**src/rtl/simmem_pkg.sv**
```systemverilog
// Shared dimensions, timing costs and types for the simulated DRAM memory model.
package simmem_pkg;

  localparam int AxAddrWidth = 16;
  localparam int RowBufferLenWidth = 8;
  localparam int RowIdWidth = AxAddrWidth - RowBufferLenWidth;

  localparam int WriteRespBankAddrWidth = 6;
  localparam int ReadDataBankAddrWidth = 5;
  localparam int ReleaseIidWidth = (WriteRespBankAddrWidth > ReadDataBankAddrWidth) ?
                                   WriteRespBankAddrWidth : ReadDataBankAddrWidth;

  // DRAM timing in core cycles; every phase costs at least one cycle.
  localparam int RowHitCost = 4;
  localparam int PrechargeCost = 2;
  localparam int ActivationCost = 1;

  typedef logic [RowIdWidth-1:0] row_id_t;
  typedef logic [ReleaseIidWidth-1:0] release_iid_t;

  typedef enum logic [2:0] {
    IDLE,
    PRECHARGE,
    ACTIVATE,
    ACCESS,
    RELEASE
  } sched_state_e;

endpackage

```
**src/rtl/simmem_rr_arbiter.sv**
```systemverilog
// Two-way (read/write) round-robin arbiter; combinational grant, pointer moves
// away from the granted side only when ptr_upd_en is high. Reset favours read.
module simmem_rr_arbiter (
  input  logic clk,
  input  logic rst,
  input  logic r_req,
  input  logic w_req,
  input  logic ptr_upd_en,
  output logic r_gnt,
  output logic w_gnt
);

  logic prefer_read_q;

  always_comb begin
    r_gnt = r_req && (!w_req || prefer_read_q);
    w_gnt = w_req && (!r_req || !prefer_read_q);
  end

  always_ff @(posedge clk or posedge rst) begin
    if (rst) begin
      prefer_read_q <= 1'b1;
    end else if (ptr_upd_en && (r_gnt || w_gnt)) begin
      prefer_read_q <= w_gnt;
    end
  end

endmodule

```
**src/rtl/simmem_row_scheduler.sv**
```systemverilog
// Single-bank open-page scheduler: one request at a time, release token after
// hit/closed/miss latency; holds release under backpressure. Option: SIMMEM_ROW_HIT_PRIORITY_EN.
module simmem_row_scheduler
  import simmem_pkg::*;
#(
  parameter int RowHitCost     = simmem_pkg::RowHitCost,
  parameter int PrechargeCost  = simmem_pkg::PrechargeCost,
  parameter int ActivationCost = simmem_pkg::ActivationCost
) (
  input  logic                              clk_i,
  input  logic                              rst_i,
  input  logic                              w_req_valid_i,
  output logic                              w_req_ready_o,
  input  logic [AxAddrWidth-1:0]            w_req_addr_i,
  input  logic [WriteRespBankAddrWidth-1:0] w_req_iid_i,
  input  logic                              r_req_valid_i,
  output logic                              r_req_ready_o,
  input  logic [AxAddrWidth-1:0]            r_req_addr_i,
  input  logic [ReadDataBankAddrWidth-1:0]  r_req_iid_i,
  output logic                              release_valid_o,
  input  logic                              release_ready_i,
  output logic                              release_is_write_o,
  output logic [ReleaseIidWidth-1:0]        release_iid_o,
  output logic                              release_row_hit_o,
  output logic                              open_row_valid_o,
  output logic [RowIdWidth-1:0]             open_row_o
);

  localparam int MaxCost0 = (RowHitCost > PrechargeCost) ? RowHitCost : PrechargeCost;
  localparam int MaxCost  = (MaxCost0 > ActivationCost) ? MaxCost0 : ActivationCost;
  localparam int CntWidth = $clog2(MaxCost + 1);

  typedef logic [CntWidth-1:0] cnt_t;

  sched_state_e state_q, state_d;
  cnt_t         cnt_q, cnt_d;

  logic         req_is_write_q;
  release_iid_t req_iid_q;
  row_id_t      req_row_q;
  logic         req_hit_q;

  row_id_t      open_row_q;
  logic         open_row_valid_q;

  logic         idle;
  logic         phase_done;
  row_id_t      w_row, r_row, sel_row;
  logic         arb_r_gnt, arb_w_gnt, ptr_upd_en;
  logic         w_ready, r_ready;
  logic         accept, sel_is_write, sel_hit;

  // Column bits within the row buffer do not influence scheduling.
  logic         unused_addr_lsbs;
  assign unused_addr_lsbs = ^{w_req_addr_i[RowBufferLenWidth-1:0],
                              r_req_addr_i[RowBufferLenWidth-1:0]};

  assign idle       = (state_q == IDLE);
  assign phase_done = (cnt_q == cnt_t'(1));
  assign w_row      = w_req_addr_i[AxAddrWidth-1:RowBufferLenWidth];
  assign r_row      = r_req_addr_i[AxAddrWidth-1:RowBufferLenWidth];

  simmem_rr_arbiter u_rr_arbiter (
    .clk        (clk_i),
    .rst        (rst_i),
    .r_req      (idle && r_req_valid_i),
    .w_req      (idle && w_req_valid_i),
    .ptr_upd_en (ptr_upd_en),
    .r_gnt      (arb_r_gnt),
    .w_gnt      (arb_w_gnt)
  );

`ifdef SIMMEM_ROW_HIT_PRIORITY_EN
  logic w_hit, r_hit, hit_pick;
  assign w_hit    = open_row_valid_q && (open_row_q == w_row);
  assign r_hit    = open_row_valid_q && (open_row_q == r_row);
  // A lone row hit overrides round-robin and leaves the pointer untouched.
  assign hit_pick = w_req_valid_i && r_req_valid_i && (w_hit != r_hit);
  assign w_ready  = idle && (hit_pick ? w_hit : arb_w_gnt);
  assign r_ready  = idle && (hit_pick ? r_hit : arb_r_gnt);
  assign ptr_upd_en = !hit_pick;
`else
  assign w_ready    = arb_w_gnt;
  assign r_ready    = arb_r_gnt;
  assign ptr_upd_en = 1'b1;
`endif

  assign accept       = w_ready || r_ready;
  assign sel_is_write = w_ready;
  assign sel_row      = w_ready ? w_row : r_row;
  assign sel_hit      = open_row_valid_q && (open_row_q == sel_row);

  always_ff @(posedge clk_i or posedge rst_i) begin
    if (rst_i) begin
      state_q <= IDLE;
      cnt_q   <= '0;
    end else begin
      state_q <= state_d;
      cnt_q   <= cnt_d;
    end
  end

  always_comb begin
    state_d = state_q;
    cnt_d   = cnt_q;
    unique case (state_q)
      IDLE: begin
        if (accept) begin
          if (sel_hit) begin
            state_d = ACCESS;
            cnt_d   = cnt_t'(RowHitCost);
          end else if (!open_row_valid_q) begin
            state_d = ACTIVATE;
            cnt_d   = cnt_t'(ActivationCost);
          end else begin
            state_d = PRECHARGE;
            cnt_d   = cnt_t'(PrechargeCost);
          end
        end
      end
      PRECHARGE: begin
        if (phase_done) begin
          state_d = ACTIVATE;
          cnt_d   = cnt_t'(ActivationCost);
        end else begin
          cnt_d = cnt_q - cnt_t'(1);
        end
      end
      ACTIVATE: begin
        if (phase_done) begin
          state_d = ACCESS;
          cnt_d   = cnt_t'(RowHitCost);
        end else begin
          cnt_d = cnt_q - cnt_t'(1);
        end
      end
      ACCESS: begin
        if (phase_done) begin
          state_d = RELEASE;
          cnt_d   = '0;
        end else begin
          cnt_d = cnt_q - cnt_t'(1);
        end
      end
      RELEASE: begin
        if (release_ready_i) begin
          state_d = IDLE;
        end
      end
      default: begin
        state_d = IDLE;
        cnt_d   = '0;
      end
    endcase
  end

  always_ff @(posedge clk_i or posedge rst_i) begin
    if (rst_i) begin
      req_is_write_q   <= 1'b0;
      req_iid_q        <= '0;
      req_row_q        <= '0;
      req_hit_q        <= 1'b0;
      open_row_q       <= '0;
      open_row_valid_q <= 1'b0;
    end else begin
      if (accept) begin
        req_is_write_q <= sel_is_write;
        req_iid_q      <= sel_is_write ? release_iid_t'(w_req_iid_i)
                                       : release_iid_t'(r_req_iid_i);
        req_row_q      <= sel_row;
        req_hit_q      <= sel_hit;
      end
      if (state_q == PRECHARGE && phase_done) begin
        open_row_valid_q <= 1'b0;
      end
      if (state_q == ACTIVATE && phase_done) begin
        open_row_q       <= req_row_q;
        open_row_valid_q <= 1'b1;
      end
    end
  end

  always_comb begin
    w_req_ready_o      = w_ready;
    r_req_ready_o      = r_ready;
    release_valid_o    = (state_q == RELEASE);
    release_is_write_o = release_valid_o && req_is_write_q;
    release_iid_o      = release_valid_o ? req_iid_q : '0;
    release_row_hit_o  = release_valid_o && req_hit_q;
    open_row_valid_o   = open_row_valid_q;
    open_row_o         = open_row_q;
  end

endmodule

```
**config.mk**
```make
export PLATFORM = ihp-sg13g2
export DESIGN_NAME = simmem_row_scheduler
export DESIGN_NICKNAME = d
export VERILOG_FILES = /design/src/rtl/simmem_pkg.sv /design/src/rtl/simmem_rr_arbiter.sv /design/src/rtl/simmem_row_scheduler.sv
export SDC_FILE = /design/constraint.sdc
export NUM_CORES = 1
export LEC_CHECK = 0
export BUFFER_PORTS_ARGS = -buffer_cell sg13g2_buf_4
export CORE_MARGIN = 25
export CORE_UTILIZATION = 50
export CTS_CLUSTER_DIAMETER = 120
export DETAILED_ROUTE_END_ITERATION = 6
export PLACE_DENSITY = 0.79
export SLEW_MARGIN = 20
export SYNTH_ARGS = -nofsm -noshare
export SYNTH_HDL_FRONTEND = slang
export SYNTH_HIERARCHICAL = 1
export SYNTH_SLANG_ARGS = --single-unit
export TNS_END_PERCENT = 50
```
**constraint.sdc**
```tcl
create_clock -name clk_i -period 2.45 [get_ports clk_i]
set_clock_uncertainty 0.1 [all_clocks]
set_input_delay 0.49 -clock clk_i [delete_from_list [all_inputs] [get_ports clk_i]]
set_output_delay 0.49 -clock clk_i [all_outputs]
set_load 0.01 [all_outputs]
```
==> results.cfg, run 1 <==
[timing]
max_freq_mhz = 493
fin_crit_sh = 0.829
worstMarginPinSlew_ns = 0.493
layout_min_cycle_time_ns = 2.03
drv_fanout = 0
finalHoldViolations = 0
final.setup.worst_slack_ns = 0.420
slew_headroom = 0.803
setup_viol = 0
final_max_slew_viol_count = 0
fin_tns_setup_ns = 0
grt_setup_unrepaired = no

[detailed_routing]
wl_per_cell_um = 24.1
drc = 0
first_iter_violations = 82
routed_wl_um = 6540
drt-vias-per-instance = 5.79
dr.pass1.iters = 4
vias = 1569
final_antenna_net_count = 0

[run_status]
status = finished, final reports clean

[critical_path]
worstPathMaxFanout = 8
max_stage_delay_ns = 0.24
path_buf_inv = 2
critPathKind = reg2reg
critPathLaunchType = flip-flop
cp_slowest_cell = dfrbpq_1
end_kind = flip-flop
path_cells = nor3_1, and2_1, and2_1, buf_2, buf_1, mux2_1, xor2_1, nor4_2, and4_1, mux2_1
crit_arrival_ns = 2.03
required_ns = 2.45
critPathTopFamily = simple AND/OR/NAND/NOR gates

[grt]
grt_pass1_vias = 1644
grt_start_max_net_pins = 9
grt_first_pass_wirelength_um = 10300
overflow = 0
track_usage = 0.0526
antenna_found_initial = 0

[logic_synthesis]
synth_top_flop_cell = dfrbpq_1
ys_warn_count = 4
netlist_instances = 203
synthMuxAreaShare = 0.0881
synth_compound_area_frac = 0.146
ys_ff_latch = 32
synth_xor_xnor_area_share = 0.0396
ys_types = 25
synth_comb_area_leader = simple AND/OR/NAND/NOR gates
yosys.area_share.simple = 0.195
syn_avg_cell_area_um2 = 16.2
yosysSeqAreaShare = 0.476
syn-cell-area_um2 = 3300

[placement]
gp_congestion = 0.539
dp_hpwl_um = 5350
preCtsSetupSlack_ns = 0.374
portBuffers = 51

[die]
io_pins = 68
core_area_um2 = 6400
dieArea_um2 = 17200
die_x_um = 131
rows = 21
die-height_um = 131
n_tap_cell = 0
start_util = 0.515

[clock_tree]
insertion_delay_ns = 0.22
root_buffer = buf_4
cts_max_path_buffers = 2
cts_tree = built
clk_pin_slew_worst_paths_ns = 0.04
clock-sinks = 32
htree_levels = 3
cts_resized = 0
numCtsBuffers = 9
holdBufCountCts = 0
cts_setup_buffers = 0

[final_layout]
final_common_cell = buf_4
final_layout_size_suffix_gt1_frac = 0.240
num_antenna_cells = 0
finalNetCount = 321
mostFrequentLayoutCells = buf_4, dfrbpq_1, o21ai_1
syn_to_final_growth_pct = 27.0

[power_and_ir_drop]
p_leak_nw = 166
ir_worst_vdd_uv = 3750
p_per_area_nw_per_um2 = 482

[min_path]
hp-class = reg2reg

[flow_run]
maxCapViolations = 0
## cell families (layout without fill, tap and decap cells)
logic type	count (synthesis)	in the layout
AOI/OAI and AO/OA	52	52
and+or+nand+nor	72	72
xor gates and xnor gates	9	9
buffers and inverters	21	88
muxes	16	16
other	1	2
DFF	32	32
## layout make-up
class	instances	area, um^2
Clock buffer	9	131
Fill cell	335	2210
Inverter	9	49.0
Multi-Input combinational cell	149	1540
Sequential cell	32	1570
Tie cell	2	14.5
Timing Repair Buffer	70	882
## metrics by stage
stage	std cells	total power [mW]	util	hold WS [ns]	instance area [um^2]
after global placement	262	1.76	0.634	0.173	4060
final	271	2.02	0.654	0.188	4190
after CTS	271	2.03	0.654	0.192	4190
after global routing	271	2.13	0.654	0.218	4190
after floorplan	204	1.56	-	0.162	3300
after detailed placement	262	1.78	0.634	0.183	4060
## power by group
part	internal, mW	total (mW)	switching [mW]
Sequential	1.03	1.14	0.116
Clock	0.134	0.251	0.117
Combinational	0.328	0.624	0.295
Total	1.49	2.02	0.529
## layer usage
metal | up-vias | GRT usage | wire length [um]
Metal5 | - | 0 | 0
Metal4 | 0 | 0 | 49
Metal3 | 12 | 0.0840 | 2990
Metal2 | 711 | 0.132 | 3500
Metal1 | 846 | - | -
## final timing paths
kind                            cells after the start              startpoint                                      to  slack, ns
worst max-delay path                               10  state_q[0]$_DFFE_PP0P_                    cnt_q[2]$_DFFE_PP0P_       0.42
worst min-delay path                                2   req_hit_q$_DFFE_PP0P_                   req_hit_q$_DFFE_PP0P_       0.19
worst max register to register                     10  state_q[0]$_DFFE_PP0P_                    cnt_q[2]$_DFFE_PP0P_       0.42
worst min register to register                      2   req_hit_q$_DFFE_PP0P_                   req_hit_q$_DFFE_PP0P_       0.19
max in group asynchronous                           4                   rst_i               open_row_o[2]$_DFFE_PP0P_       1.26
min in group asynchronous                           2                   rst_i  u_rr_arbiter/prefer_read_q$_DFFE_PP1P_       0.37
## sequential cells by signal, summed over array words and instances, names as in the netlist
register / count
cnt_q: 3
open_row_o: 8
open_row_valid_o: 1
req_hit_q: 1
req_iid_q: 6
req_is_write_q: 1
req_row_q: 8
state_q: 3
u_rr_arbiter/prefer_read_q: 1
## worst register-to-register path: stages, from the launching register on
cell	delay, ns
dfrbpq_1	0.24
nor3_1	0.23
and2_1	0.17
and2_1	0.19
buf_2	0.17
buf_1	0.10
mux2_1	0.17
xor2_1	0.11
nor4_2	0.13
and4_1	0.21
mux2_1	0.10
## Yosys cell counts, types with 4 or more instances
library cell,number,area [um^2]
dfrbpq_1,32,1570
o21ai_1,27,245
inv_1,9,49.0
nor2_1,6,43.5
a21oi_1,23,209
and2_1,26,236
buf_1,9,65.3
nand2_1,19,138
mux2_1,16,290
nor3_1,5,45.4
nand3_1,4,36.3
xor2_1,8,116
No activity file was read; power rests on OpenSTA's default activity.
==> run 2: changes to the inputs <==
ABC_AREA = 1   (was default)
clock period = 1.95 ns   (was 2.45 ns; I/O delays follow)
==> results.cfg, run 2 <==
[timing]
final.setup.worst_slack_ns = 0.194
fin_crit_sh = 0.901
worstMarginPinSlew_ns = 0.242
max_freq_mhz = 569
slew_headroom = 0.903
drv_fanout = 0
final_max_slew_viol_count = 0
fin_tns_setup_ns = 0
grt_setup_unrepaired = no
finalHoldViolations = 0
layout_min_cycle_time_ns = 1.76
setup_viol = 0

[critical_path]
rr_worst_depth = 16
reg2reg_from = state_q[1]$_DFFE_PP0P_
reg2reg_to = cnt_q[1]$_DFFE_PP0P_
cp_slowest_cell = dfrbpq_1
max_stage_delay_ns = 0.22
ff2ff_setup_slack_ns = 0.19
critPathLaunchType = flip-flop
critPathLaunch = state_q[1]$_DFFE_PP0P_
path_buf_inv = 4
critPathKind = reg2reg
crit_arrival_ns = 1.76
end_kind = flip-flop
worstPathMaxFanout = 8
critPathTopFamily = simple AND/OR/NAND/NOR gates
path_cells = nor2_2, nand2_2, nor2b_1, inv_1, a21oi_1, buf_8, inv_8, buf_1, nand2_2, a21oi_2, nor2_1, nand2_1, nor2_1, nand3_1, nand2_1, a21oi_1
required_ns = 1.96

[clock_tree]
cts_max_path_buffers = 2
holdBufCountCts = 0
cts_resized = 0
clock-sinks = 32
numCtsBuffers = 9
htree_levels = 3
clk_pin_slew_worst_paths_ns = 0.04
cts_tree = built
insertion_delay_ns = 0.23
cts_setup_buffers = 0
root_buffer = buf_4

[flow_run]
maxCapViolations = 0

[grt]
track_usage = 0.0570
antenna_found_initial = 0
overflow = 0
grt_first_pass_wirelength_um = 11100
grt_pass1_vias = 1727
grt_start_max_net_pins = 9

[detailed_routing]
routed_wl_um = 6970
drc = 0
final_antenna_net_count = 0
drt-vias-per-instance = 5.38
vias = 1645
first_iter_violations = 57
dr.pass1.iters = 4
wl_per_cell_um = 22.8

[logic_synthesis]
synth_compound_area_frac = 0.0758
synth_comb_area_leader = simple AND/OR/NAND/NOR gates
synth_top_area_frac = 0.449
synthMuxAreaShare = 0.0519
syn-cell-area_um2 = 3490
ys_types = 28
syn_avg_cell_area_um2 = 15.0
yosys.area_share.simple = 0.321
ys_ff_latch = 32
synth_area_leader_cell = dfrbpq_1
ys_warn_count = 4
yosysSeqAreaShare = 0.449
synthTopCellsByCount = dfrbpq_1, nand2_1, nand2_2, inv_1, nor2_1
synth_xor_xnor_area_share = 0.0208
synth_top_flop_cell = dfrbpq_1
netlist_top_cells_area = dfrbpq_1, nand2_2, nand2_1, mux2_1, nor2_1
netlist_instances = 233

[min_path]
hold_path_end = req_iid_q[5]$_DFFE_PP0P_
hp-start = req_iid_q[5]$_DFFE_PP0P_
hp-class = reg2reg
hold_depth = 2

[die]
core_area_um2 = 6590
rows = 21
die_x_um = 134
io_pins = 68
start_util = 0.530
dieArea_um2 = 17800
n_tap_cell = 0
die-height_um = 134

[final_layout]
mostFrequentLayoutCells = buf_4, dfrbpq_1, nand2_1
stdcell_count = 306
num_antenna_cells = 0
design_area_um2 = 4420
fill_cells = 362
finalNetCount = 356
final_common_cell = buf_4
final_layout_size_suffix_gt1_frac = 0.359
syn_to_final_growth_pct = 26.6

[placement]
gp_congestion = 0.541
dp.cells = 297
dp_hpwl_um = 5740
portBuffers = 51
dpl_cell_area_um2 = 4280
preCtsSetupSlack_ns = 0.106

[power_and_ir_drop]
p_leak_nw = 161
p_per_area_nw_per_um2 = 676
ir_worst_vdd_uv = 17600
power.total_mw = 2.99

[run_status]
status = finished, final reports clean
==> run 2: cell types whose count changed after synthesis, sizes merged, moves of 6 or more <==
| cell | delta |
|---|---|
| inv | +21 |
| a21oi | -8 |
| nor2 | +22 |
| nand2 | +40 |
| and2 | -26 |
| buf | -8 |
| nand3 | +14 |
| mux2 | -6 |
| xor2 | -8 |
| o21ai | -18 |
| nor2b | +7 |
==> run 2: how the worst max path moves through the flow <==
stage / to / slack [ns] / cells past startpoint
global placement: cnt_q[1]$_DFFE_PP0P_ / 0.12 / 14
floorplan: cnt_q[2]$_DFFE_PP0P_ / 0.13 / 12
global route: cnt_q[1]$_DFFE_PP0P_ / 0.03 / 16
detailed placement: state_q[1]$_DFFE_PP0P_ / 0.11 / 14
finish: cnt_q[1]$_DFFE_PP0P_ / 0.19 / 16
CTS: cnt_q[1]$_DFFE_PP0P_ / 0.08 / 14
==> run 2: where the power goes <==
group / switching (mW) / internal [mW] / total (mW)
Clock: 0.152 / 0.168 / 0.321
Sequential: 0.140 / 1.35 / 1.49
Combinational: 0.602 / 0.579 / 1.18
==> run 2: worst reg2reg max path, stage delays in order (launching register included) <==
cell and delay, ns:
dfrbpq_1 0.22, nor2_2 0.11, nand2_2 0.13, nor2b_1 0.10, inv_1 0.05, a21oi_1 0.10
buf_8 0.11, inv_8 0.04, buf_1 0.09, nand2_2 0.05, a21oi_2 0.07, nor2_1 0.07
nand2_1 0.05, nor2_1 0.07, nand3_1 0.14, nand2_1 0.07, a21oi_1 0.06
==> run 2: cell families (layout without fill, tap and decap cells) <==
| group | after synthesis | count (layout) |
|---|---|---|
| muxes | 10 | 10 |
| AOI/OAI and AO/OA | 27 | 27 |
| xor gates and xnor gates | 5 | 5 |
| DFF | 32 | 32 |
| other | 1 | 2 |
| and+or+nand+nor | 124 | 124 |
| buffers and inverters | 34 | 106 |
==> run 2: through the flow <==
stage / hold slack [ns] / utilization
final: 0.187 / 0.671
after detailed placement: 0.187 / 0.650
after CTS: 0.193 / 0.670
after floorplan: 0.165 / -
after global routing: 0.205 / 0.671
after global placement: 0.176 / 0.650
==> run 2: cell type report <==
class / instances / area, um^2 / share of cell area
sequential: 32 / 1570 / 0.354
multi-input combinational: 166 / 1650 / 0.372
inverter: 30 / 187 / 0.0422
timing repair buffer: 67 / 876 / 0.198
tie: 2 / 14.5 / 0.00328
clock buffer: 9 / 131 / 0.0295
==> run 2: metal layers <==
metal,wire length [um],track usage,vias up
Metal5,0,0,-
Metal4,99,0,0
Metal3,3120,0.0938,26
Metal2,3750,0.139,703
Metal1,-,-,916
==> run 3: changes to the inputs <==
CTS_BUF_LIST = sg13g2_buf_16   (was default)
==> results.cfg, run 3 (same netlist as run 2, synthesis figures left out) <==
[run_status]
status = finished, final reports clean

[timing]
fin_tns_setup_ns = 0
grt_setup_unrepaired = no
worstMarginPinSlew_ns = 0.235
setup_viol = 0
slew_headroom = 0.906
final_max_slew_viol_count = 0
finalHoldViolations = 0
drv_fanout = 0
fin_crit_sh = 0.914
layout_min_cycle_time_ns = 1.78
max_freq_mhz = 561

[clock_tree]
clock-sinks = 32
holdBufCountCts = 0
cts_tree = built
cts_setup_buffers = 0
numCtsBuffers = 9
htree_levels = 3
cts_max_path_buffers = 2
root_buffer = buf_16
cts_resized = 0
clk_pin_slew_worst_paths_ns = 0.02
insertion_delay_ns = 0.16

[final_layout]
final_layout_size_suffix_gt1_frac = 0.356
mostFrequentLayoutCells = buf_4, dfrbpq_1, nand2_1
syn_to_final_growth_pct = 34.5
fill_cells = 337
ff_latch_area_um2 = 1570
stdcell_count = 306
finalNetCount = 356
num_antenna_cells = 0
multi_input_area_um2 = 1640
design_area_um2 = 4700
final_common_cell = buf_4

[min_path]
hp-class = reg2reg
hold_depth = 2

[placement]
dp_hpwl_um = 5740
dp.cells = 297
gp_congestion = 0.541
portBuffers = 51
dpl_cell_area_um2 = 4280

[grt]
track_usage = 0.0570
overflow = 0
grt_pass1_vias = 1729
grt_start_max_net_pins = 9
antenna_found_initial = 0
grt_first_pass_wirelength_um = 11100

[power_and_ir_drop]
p_leak_nw = 154
ir_worst_vdd_uv = 13300
p_per_area_nw_per_um2 = 762

[critical_path]
crit_cells = 15
critPathLaunchType = flip-flop
end_kind = flip-flop
critPathTopFamily = simple AND/OR/NAND/NOR gates
path_buf_inv = 3
crit_arrival_ns = 1.72
path_common_cell = nand2_2
rr_worst_depth = 15
worstPathMaxFanout = 8
path_cells = nor2_2, nand2_2, nor2b_1, a21oi_1, buf_8, inv_8, buf_1, nand2_2, nand3_1, nand2_2, nor2_2, nand2_2, nor2b_2, nand3_1, a21oi_1
required_ns = 1.88
cp_slowest_cell = dfrbpq_1
critPathKind = reg2reg
max_stage_delay_ns = 0.21

[detailed_routing]
first_iter_violations = 50
drt-vias-per-instance = 5.34
final_antenna_net_count = 0
routed_wl_um = 7040
wl_per_cell_um = 23.0
dr.pass1.iters = 4
vias = 1634
drc = 0

[die]
n_tap_cell = 0
core_area_um2 = 6590
die_x_um = 134
start_util = 0.530
io_pins = 68
dieArea_um2 = 17800
rows = 21
die-height_um = 134

[flow_run]
maxCapViolations = 0
==> run 3: stage by stage <==
stage / total power [mW] / utilization / hold WS [ns] / worst slack, ns
6_report: 3.58 / 0.713 / 0.183 / 0.168
4_1_cts: 3.59 / 0.712 / 0.189 / 0.0931
3_5_place_dp: 2.68 / 0.650 / 0.187 / 0.106
2_1_floorplan: 2.31 / - / 0.165 / 0.126
5_1_grt: 3.77 / 0.713 / 0.200 / 0.0378
3_3_place_gp: 2.65 / 0.650 / 0.176 / 0.119
==> run 3: metal layers <==
metal / global-route usage / wire length (um)
Metal2: 0.143 / 3870
Metal3: 0.0908 / 3060
Metal4: 0 / 109
Metal5: 0 / 9
==> run 3: layout make-up <==
type	instances	area share
multi-input combinational	166	0.350
sequential	32	0.334
timing repair buffer	67	0.187
clock buffer	9	0.0869
inverter	30	0.0398
tie	2	0.00309
==> run 3: report_power, final <==
| part | total [mW] | switching, mW | internal (mW) |
|---|---|---|---|
| sequential | 1.49 | 0.141 | 1.35 |
| combinational | 1.19 | 0.611 | 0.578 |
| clock | 0.897 | 0.229 | 0.668 |
| total | 3.58 | 0.981 | 2.60 |
==> run 3: final timing paths <==
| check | startpoint | to | slack, ns |
|---|---|---|---|
| min | req_iid_q[5]$_DFFE_PP0P_ | req_iid_q[5]$_DFFE_PP0P_ | 0.18 |
| min in group asynchronous | rst_i | u_rr_arbiter/prefer_read_q$_DFFE_PP1P_ | 0.33 |
| max reg2reg | state_q[1]$_DFFE_PP0P_ | state_q[1]$_DFFE_PP0P_ | 0.17 |
| min reg2reg | req_iid_q[5]$_DFFE_PP0P_ | req_iid_q[5]$_DFFE_PP0P_ | 0.18 |
| max | state_q[1]$_DFFE_PP0P_ | state_q[1]$_DFFE_PP0P_ | 0.17 |
| max in group asynchronous | rst_i | open_row_o[3]$_DFFE_PP0P_ | 0.90 |
==> run 3: worst reg2reg max path: cells and delay by family, from the launching register on <==
kind	cells	stage delay, ns
buf+inv	3	0.25
compound gates	2	0.21
simple gates	10	0.91
flops	1	0.21
